File: src/rtl/matmul_sequencer.sv
// Control FSM for the matmul accelerator: clears the PE array, streams K skewed operand
// slices, then writes N result rows (optionally bias-accumulated) into a scratchpad target.
module matmul_sequencer #(
    parameter int unsigned DATA_WIDTH  = 8,
    parameter int unsigned BUS_WIDTH   = 32,
    parameter int unsigned MAX_DIM     = BUS_WIDTH / DATA_WIDTH,
    parameter int unsigned SP_NTARGETS = 4,
    localparam int unsigned DIM_W      = $clog2(MAX_DIM),
    localparam int unsigned TGT_W      = $clog2(SP_NTARGETS),
    localparam int unsigned FEED_W     = $clog2(2 * MAX_DIM + MAX_DIM)
) (
    input  logic               clk_i,
    input  logic               rst_ni,
    input  logic               start_i,
    input  logic               bias_en_i,
    input  logic [DIM_W-1:0]   dim_n_i,
    input  logic [DIM_W-1:0]   dim_k_i,
    input  logic [DIM_W-1:0]   dim_m_i,
    input  logic [TGT_W-1:0]   write_target_i,
    input  logic [TGT_W-1:0]   read_target_i,
    output logic               busy_o,
    output logic               done_o,
    output logic               pe_clear_o,
    output logic               pe_valid_o,
    output logic [FEED_W-1:0]  feed_k_o,
    output logic               feed_zero_o,
    output logic               sp_rd_en_o,
    output logic               sp_wr_en_o,
    output logic [TGT_W+DIM_W-1:0] sp_addr_o,
    output logic               add_bias_o
);

    typedef enum logic [2:0] {StIdle, StClear, StFeed, StSettle, StWb, StDone} state_e;

    state_e              r_state, w_state_next;
    logic [FEED_W-1:0]   r_t, w_t_next;
    logic [DIM_W-1:0]    r_row, w_row_next;
    logic                r_phase, w_phase_next;

    // Dimensions are held in their minus-one encoding; K/N/M = r_dk/r_dn/r_dm + 1.
    logic [DIM_W-1:0]    r_dn, r_dk, r_dm;
    logic                r_bias;
    logic [TGT_W-1:0]    r_wt, r_rt;

    logic [FEED_W-1:0]   w_feed_last;
    logic                w_feed_zero;
    logic                w_start_accept;

    // Last feed step is K+N+M-3, which equals the sum of the minus-one encodings.
    assign w_feed_last    = FEED_W'(r_dk) + FEED_W'(r_dn) + FEED_W'(r_dm);
    assign w_feed_zero    = (r_t > FEED_W'(r_dk));
    assign w_start_accept = (r_state == StIdle) && start_i;

    always_ff @(posedge clk_i or negedge rst_ni) begin
        if (!rst_ni) begin
            r_state <= StIdle;
            r_t     <= '0;
            r_row   <= '0;
            r_phase <= 1'b0;
            r_dn    <= '0;
            r_dk    <= '0;
            r_dm    <= '0;
            r_bias  <= 1'b0;
            r_wt    <= '0;
            r_rt    <= '0;
        end else begin
            r_state <= w_state_next;
            r_t     <= w_t_next;
            r_row   <= w_row_next;
            r_phase <= w_phase_next;
            if (w_start_accept) begin
                r_dn   <= dim_n_i;
                r_dk   <= dim_k_i;
                r_dm   <= dim_m_i;
                r_bias <= bias_en_i;
                r_wt   <= write_target_i;
                r_rt   <= read_target_i;
            end
        end
    end

    always_comb begin
        w_state_next = r_state;
        w_t_next     = r_t;
        w_row_next   = r_row;
        w_phase_next = r_phase;
        unique case (r_state)
            StIdle: begin
                if (start_i) w_state_next = StClear;
            end
            StClear: begin
                w_state_next = StFeed;
                w_t_next     = '0;
            end
            StFeed: begin
                if (r_t == w_feed_last) w_state_next = StSettle;
                else                    w_t_next     = r_t + 1'b1;
            end
            StSettle: begin
                w_state_next = StWb;
                w_row_next   = '0;
                w_phase_next = 1'b0;
            end
            StWb: begin
                // With bias each row takes a read phase followed by a write phase.
                if (r_bias && !r_phase) begin
                    w_phase_next = 1'b1;
                end else begin
                    w_phase_next = 1'b0;
                    if (r_row == r_dn) w_state_next = StDone;
                    else               w_row_next   = r_row + 1'b1;
                end
            end
            StDone: begin
                w_state_next = StIdle;
            end
            default: begin
                w_state_next = StIdle;
            end
        endcase
    end

    always_comb begin
        busy_o      = (r_state != StIdle);
        done_o      = 1'b0;
        pe_clear_o  = 1'b0;
        pe_valid_o  = 1'b0;
        feed_k_o    = '0;
        feed_zero_o = 1'b0;
        sp_rd_en_o  = 1'b0;
        sp_wr_en_o  = 1'b0;
        sp_addr_o   = '0;
        add_bias_o  = 1'b0;
        unique case (r_state)
            StClear: pe_clear_o = 1'b1;
            StFeed: begin
                pe_valid_o  = 1'b1;
                feed_k_o    = r_t;
                feed_zero_o = w_feed_zero;
            end
            StWb: begin
                if (r_bias && !r_phase) begin
                    sp_rd_en_o = 1'b1;
                    sp_addr_o  = {r_rt, r_row};
                end else begin
                    sp_wr_en_o = 1'b1;
                    sp_addr_o  = {r_wt, r_row};
                    add_bias_o = r_bias;
                end
            end
            StDone: done_o = 1'b1;
            default: ;
        endcase
    end

endmodule

File: config.mk
export PLATFORM = asap7
export DESIGN_NAME = matmul_sequencer
export DESIGN_NICKNAME = d
export VERILOG_FILES = /design/src/rtl/matmul_sequencer.sv
export SDC_FILE = /design/constraint.sdc
export NUM_CORES = 1
export LEC_CHECK = 0
export BUFFER_PORTS_ARGS = -buffer_cell BUFx2_ASAP7_75t_R
export CORE_MARGIN = 1
export CORE_UTILIZATION = 59
export CORNER = BC
export CTS_BUF_LIST = BUFx16f_ASAP7_75t_R
export CTS_CLUSTER_DIAMETER = 8
export DETAILED_ROUTE_END_ITERATION = 10
export MAX_ROUTING_LAYER = M5
export PLACE_DENSITY = 0.9
export SKIP_CTS_REPAIR_TIMING = 1
export SLEW_MARGIN = 5
export SYNTH_ARGS = -nofsm -noshare
export SYNTH_HDL_FRONTEND = slang
export SYNTH_SLANG_ARGS = --single-unit
File: constraint.sdc
# times in ps, capacitances in fF
create_clock -name clk_i -period 420 [get_ports clk_i]
set_input_delay 42 -clock clk_i [delete_from_list [all_inputs] [get_ports clk_i]]
set_output_delay 42 -clock clk_i [all_outputs]
set_load 0.5 [all_outputs]
Word level (Yosys, flattened, before mapping)
Index checks and enable logic that the tools add are counted.
{"block": "classes", "add_sub_neg": 4, "n_mux": 24, "n_lt_le_gt_ge": 1, "n_eq_ne": 13, "reduce_logical": 10}
{"op": "4-bit 2-to-1 mux", "n": 4}
{"op": "3-bit one-hot mux with 5 select lines", "n": 1}
{"op": "3-bit 2-to-1 mux", "n": 4}
{"op": "2-bit inequality test (second input constant)", "n": 6}
{"op": "1-bit 2-to-1 mux", "n": 10}
{"op": "4-bit one-hot mux with 2 select lines", "n": 1}
{"op": "3-bit by 2-bit equality test with 1-bit output (second input constant)", "n": 2}
{"op": "3-bit equality test (second input constant)", "n": 2}
{"op": "3-bit by 2-bit adder with 4-bit output", "n": 1}
{"op": "4-bit by 1-bit adder with 4-bit output (second input constant)", "n": 1}
{"op": "4-bit equality test", "n": 1}
{"op": "4-bit by 2-bit greater-than comparator with 1-bit output", "n": 1}
{"op": "2-bit 2-to-1 mux", "n": 2}
{"op": "2-bit one-hot mux with 2 select lines", "n": 1}
{"op": "4-bit AND reduction", "n": 1}
{"op": "2-bit nonzero test", "n": 2}
{"op": "2-bit by 2-bit adder with 3-bit output", "n": 1}
{"op": "3-bit by 1-bit equality test with 1-bit output (second input constant)", "n": 1}
{"op": "3-bit logical NOT", "n": 1}
{"op": "3-bit AND reduction", "n": 1}
{"op": "3-bit nonzero test", "n": 1}
{"op": "2-bit by 1-bit adder with 2-bit output (second input constant)", "n": 1}
{"op": "2-bit equality test", "n": 1}
{"op": "1-bit logical AND", "n": 2}
{"op": "3 further kinds", "n": 3}
{"block": "totals", "input_bits": 14, "elab_cells": 62, "output_inout_bits": 16, "ff_bits": 21}

Depth between registers and ports, before layout
{"block": "depth", "word_depth": 5, "mapped_depth": 8, "ltp_nobuf": 8}

Worst setup path after synthesis
No wires, ideal clock.
{"block": "synth_path", "path_kind": "register to register", "start": "register r_dk[1]", "end": "register r_t[3]", "period_less_slack_ps": 255.8, "t_arrival_ps": 240.1, "stages_incl_launch_ff": 8, "setup_slack_ps": 164.2, "setup_time_ps": 15.6, "path_cell_list": "DFFASRHQNx1 -> FAx1 -> XOR2x2 -> XNOR2x1 -> OR3x1 -> AO21x2 -> OA211x2 -> OAI22x1"}
{"block": "synth_between", "elab_chain_cells": 5}
{"item": "start, declared", "line_no": "41", "text": "logic [DIM_W-1:0] r_dn, r_dk, r_dm;"}
{"item": "start signal, assigned", "line_no": "73", "text": "r_dk <= dim_k_i;"}
{"item": "2-bit by 2-bit adder with 3-bit output", "line_no": "50", "text": "assign w_feed_last = FEED_W'(r_dk) + FEED_W'(r_dn) + FEED_W'(r_dm);"}
{"item": "3-bit by 2-bit adder with 4-bit output", "line_no": "50"}
{"item": "4-bit equality test", "line_no": "96", "text": "if (r_t == w_feed_last) w_state_next = StSettle;"}
{"item": "2-bit inequality test (no line)"}
{"item": "2-bit AND reduction (no line)"}
{"item": "end signal, assigned", "line_no": "68", "text": "r_t <= w_t_next;"}
{"item": "end, declared", "line_no": "36", "text": "logic [FEED_W-1:0] r_t, w_t_next;"}
No other way between the ends.
A chain may end at the register's enable or synchronous reset.

Worst setup path after layout
Same ends and word-level chain as after synthesis.

==> impl_metrics.yaml <==
sta:
  clock.fmax_ghz: 3.67
  final-setup-viol-count: 0
  worstMarginPinSlew_ps: 76.8
  timing.final.max_slew_violations: 0
  grt_setup_unrepaired: "false"
  setup-tns-final_ps: 0
  tcrit_tclk_final_pct: 64.8
  maxSlewHeadroom_pct: 76.0
  timing.final.crit_period_ps: 272
  fin_worst_skew_ps: 1.52
  final-hold-violation-count: 0
global_routing:
  first_global_vias: 1251
  globalRouteOverflowTotal: 0
  grt_max_degree: 23
  grt.total_usage_pct: 9.66
  first_pass_grt_wire_length_um: 566
power_and_ir_drop:
  switching_share_pct: 39.4
  cellLeakagePower_nw: 11.5
  combPwrFrac_pct: 54.9
  clkPwrFrac_pct: 16.7
  switching_power_mw: 0.225
  vdd_drop_max_v: 0.0123
  power.density_nw_per_um2: 24300
  power.share.sequential_pct: 28.4
  cell_internal_pwr_mw: 0.346
critical_path:
  timing_worst_setup_path_type: "register to register"
  worst_setup_path_end_kind: "register"
  path_delay_family: "adder cells"
  crit_chain: "FAx1 -> XOR2x2 -> XNOR2x1 -> OR3x1 -> AO21x2 -> OA211x2 -> OAI22x1"
  cp_num_buf_inv: 0
  crit_path_max_fanout: 5
  cp_slowest_cell: "FAx1"
  crit_arrival_ps: 286
  worst_setup_path_start_kind: "register"
  worst_endpoint_required_time_ps: 434
  critPathMaxStageDelay_ps: 70
floorplanning:
  die_w_um: 7.66
  chipHeight_um: 7.66
  starting_density_of_the_core_pct: 62.3
  design.core.area_sq_um: 30.3
  dieArea_sq_um: 58.6
  ioPinCount: 30
  placement_rows: 20
synth:
  postSynthCellCount: 138
  yosys.area.top_type_share_pct: 42.2
  yosys.cell_types.count: 30
  async_reset_ff_share_pct: 100
  synth-seq-area-share_pct: 42.2
  synth-main-ff-cell: "DFFASRHQNx1"
  synth_area_leader_cell: "DFFASRHQNx1"
  yosysMostFrequentCell: "DFFASRHQNx1"
  mean_instance_size_in_the_synthesized_netlist_sq_um: 0.137
  synth.yosys.warnings: 1
  summed_instance_area_of_the_synthesized_netlist_sq_um: 18.9
  synth.ff_latch_count: 21
  synth.area.top_cells: "DFFASRHQNx1 42%, NOR2x1 8.8%, AO21x1 6.9%"
  post_synth_most_frequent_cells: "21 x DFFASRHQNx1, 19 x NOR2x1, 17 x INVx1, 15 x AO21x1"
drt:
  wl_m3_um: 163
  via_count: 1338
  detail-route-antenna-nets: 0
  detail_route.iter0.violations: 21
  wl_m2_um: 114
  drt-pass1-iter-count: 2
  route.detailed.vias_per_inst: 5.97
  avgRoutedWirePerCell_um: 1.42
  drc: 0
  finalWirelength_um: 319
  m4_wirelength_um: 28
cells_and_area:
  finalNetCount: 201
  diodes: 0
  utilization_pct: 77.3
  post_route_cells_drive_above_1_share_pct: 33.2
  areaGrowthSynthToFinish_pct: 24.2
place:
  detailed_place_hpwl_um: 255
  gp_routability_congestion: 0.536
  placement.io_buffers: 29
run_status:
  run_status: "completed"
hold_path:
  hold_path_class: "primary input to asynchronous set/reset pin"
clock_network:
  cts_buffers: 3
  clock_tree_from_tritoncts: "built"
  cts_buffer_depth: 2
  clock_sink_count: 21
  ctsRootBufferMaster: "BUFx16f"
  htreeDepth: 1
  path_clk_slew_ps: 9
  worst_skew_pair.late_latency_ps: 29
flow_run:
  timing.max_cap.violations: 0
-- cell usage in the layout, fill, tap and decap left out --
cell type and count:
OA211x2 7, OR2x2 4, INVx2 2, AND3x2 1
AND3x1 2, AO21x2 1, OAI22x1 5, OAI21x1 4
NOR3x1 1, BUFx16f 3, OR4x1 1, INVx4 1
TIEHIx1 21, NOR2x1 19, AND2x2 4, AO21x1 15
OR3x1 7, NAND2x2 1, AOI21x1 1, AND4x1 1
FAx1 2, XOR2x2 2, XNOR2x2 2, INVx1 17
DFFASRHQNx1 21, NAND2x1 5, BUFx2 29, OA21x2 4
XNOR2x1 1
-- worst register-to-register path: stages, from the launching register on --
cell	delay (ps)
DFFASRHQNx1	54
FAx1	70
XOR2x2	32
XNOR2x1	15
OR3x1	21
AO21x2	24
OA211x2	31
OAI22x1	11
-- final timing paths --
check / slack [ps] / to / start / cells past startpoint
max reg2reg: 148 / r_t[3]$_DFFE_PN0P_ / r_dk[1]$_DFFE_PN0P_ / 7
min reg2reg: 39 / r_phase$_DFFE_PN0P_ / r_phase$_DFFE_PN0P_ / 1
min: 22 / r_rt[1]$_DFFE_PN0P_ / rst_ni / 1
max: 148 / r_t[3]$_DFFE_PN0P_ / r_dk[1]$_DFFE_PN0P_ / 7
min in group clk_i: 26 / r_dm[0]$_DFFE_PN0P_ / dim_m_i[0] / 2
max in group asynchronous: 383 / r_t[3]$_DFFE_PN0P_ / rst_ni / 1
-- through the flow --
| stage | cells | instance area (sq um) | power, mW | hold slack (ps) | setup slack [ps] |
|---|---|---|---|---|---|
| floorplan | 158 | 19.8 | 0.447 | 25.1 | 164 |
| global placement | 220 | 22.4 | 0.467 | 38.3 | 159 |
| detailed placement | 220 | 22.4 | 0.474 | 38.8 | 152 |
| CTS | 224 | 23.4 | 0.571 | 22.9 | 150 |
| global route | 224 | 23.4 | 0.589 | 22.9 | 141 |
| finish | 224 | 23.4 | 0.570 | 22.1 | 148 |
-- kinds of logic (layout without fill, tap and decap cells) --
kind of cell	after synthesis	count (layout)	synth area share (%)
compound gates	37	37	20.9
xor+xnor	5	5	4.32
fa+ha+maj	2	2	2.16
buf+inv	26	52	7.95
flops	21	21	42.2
other cells	1	21	0.232
simple gates	46	46	22.2
-- final cells by class --
cell class                 instances  area [sq um]
multi-input combinational         90          9.37
sequential                        21          7.96
fill                             146          6.88
timing repair buffer              29          2.11
tap                               40          1.17
clock buffer                       3         0.962
tie                               21         0.919
inverter                          19         0.889
clock inverter                     1        0.0583
-- registers in the layout (all words and copies together) (netlist names) --
| name | flops |
|---|---|
| r_t | 4 |
| r_state | 3 |
| r_dk | 2 |
| r_dm | 2 |
| r_dn | 2 |
| r_row | 2 |
| r_rt | 2 |
| r_wt | 2 |
| r_bias | 1 |
| r_phase | 1 |
-- routing by layer --
metal  vias to the layer above  GRT usage, %  share of wire (%)
M1                         516             -                  -
M2                         729          16.7                 36
M3                          78          14.5                 51
M4                          15          2.12                8.8
M5                           0          3.10                4.1
M6                           0             -                  0
M7                           -             -                  0
-- power by group through the flow --
stage               sequential, mW  clock, mW  combinational, mW
floorplan                    0.153          0              0.294
global placement             0.161          0              0.306
detailed placement           0.163          0              0.311
CTS                          0.162     0.0964              0.313
global route                 0.164     0.0983              0.326
finish                       0.162     0.0954              0.313
No activity file was read; power rests on OpenSTA's default activity.
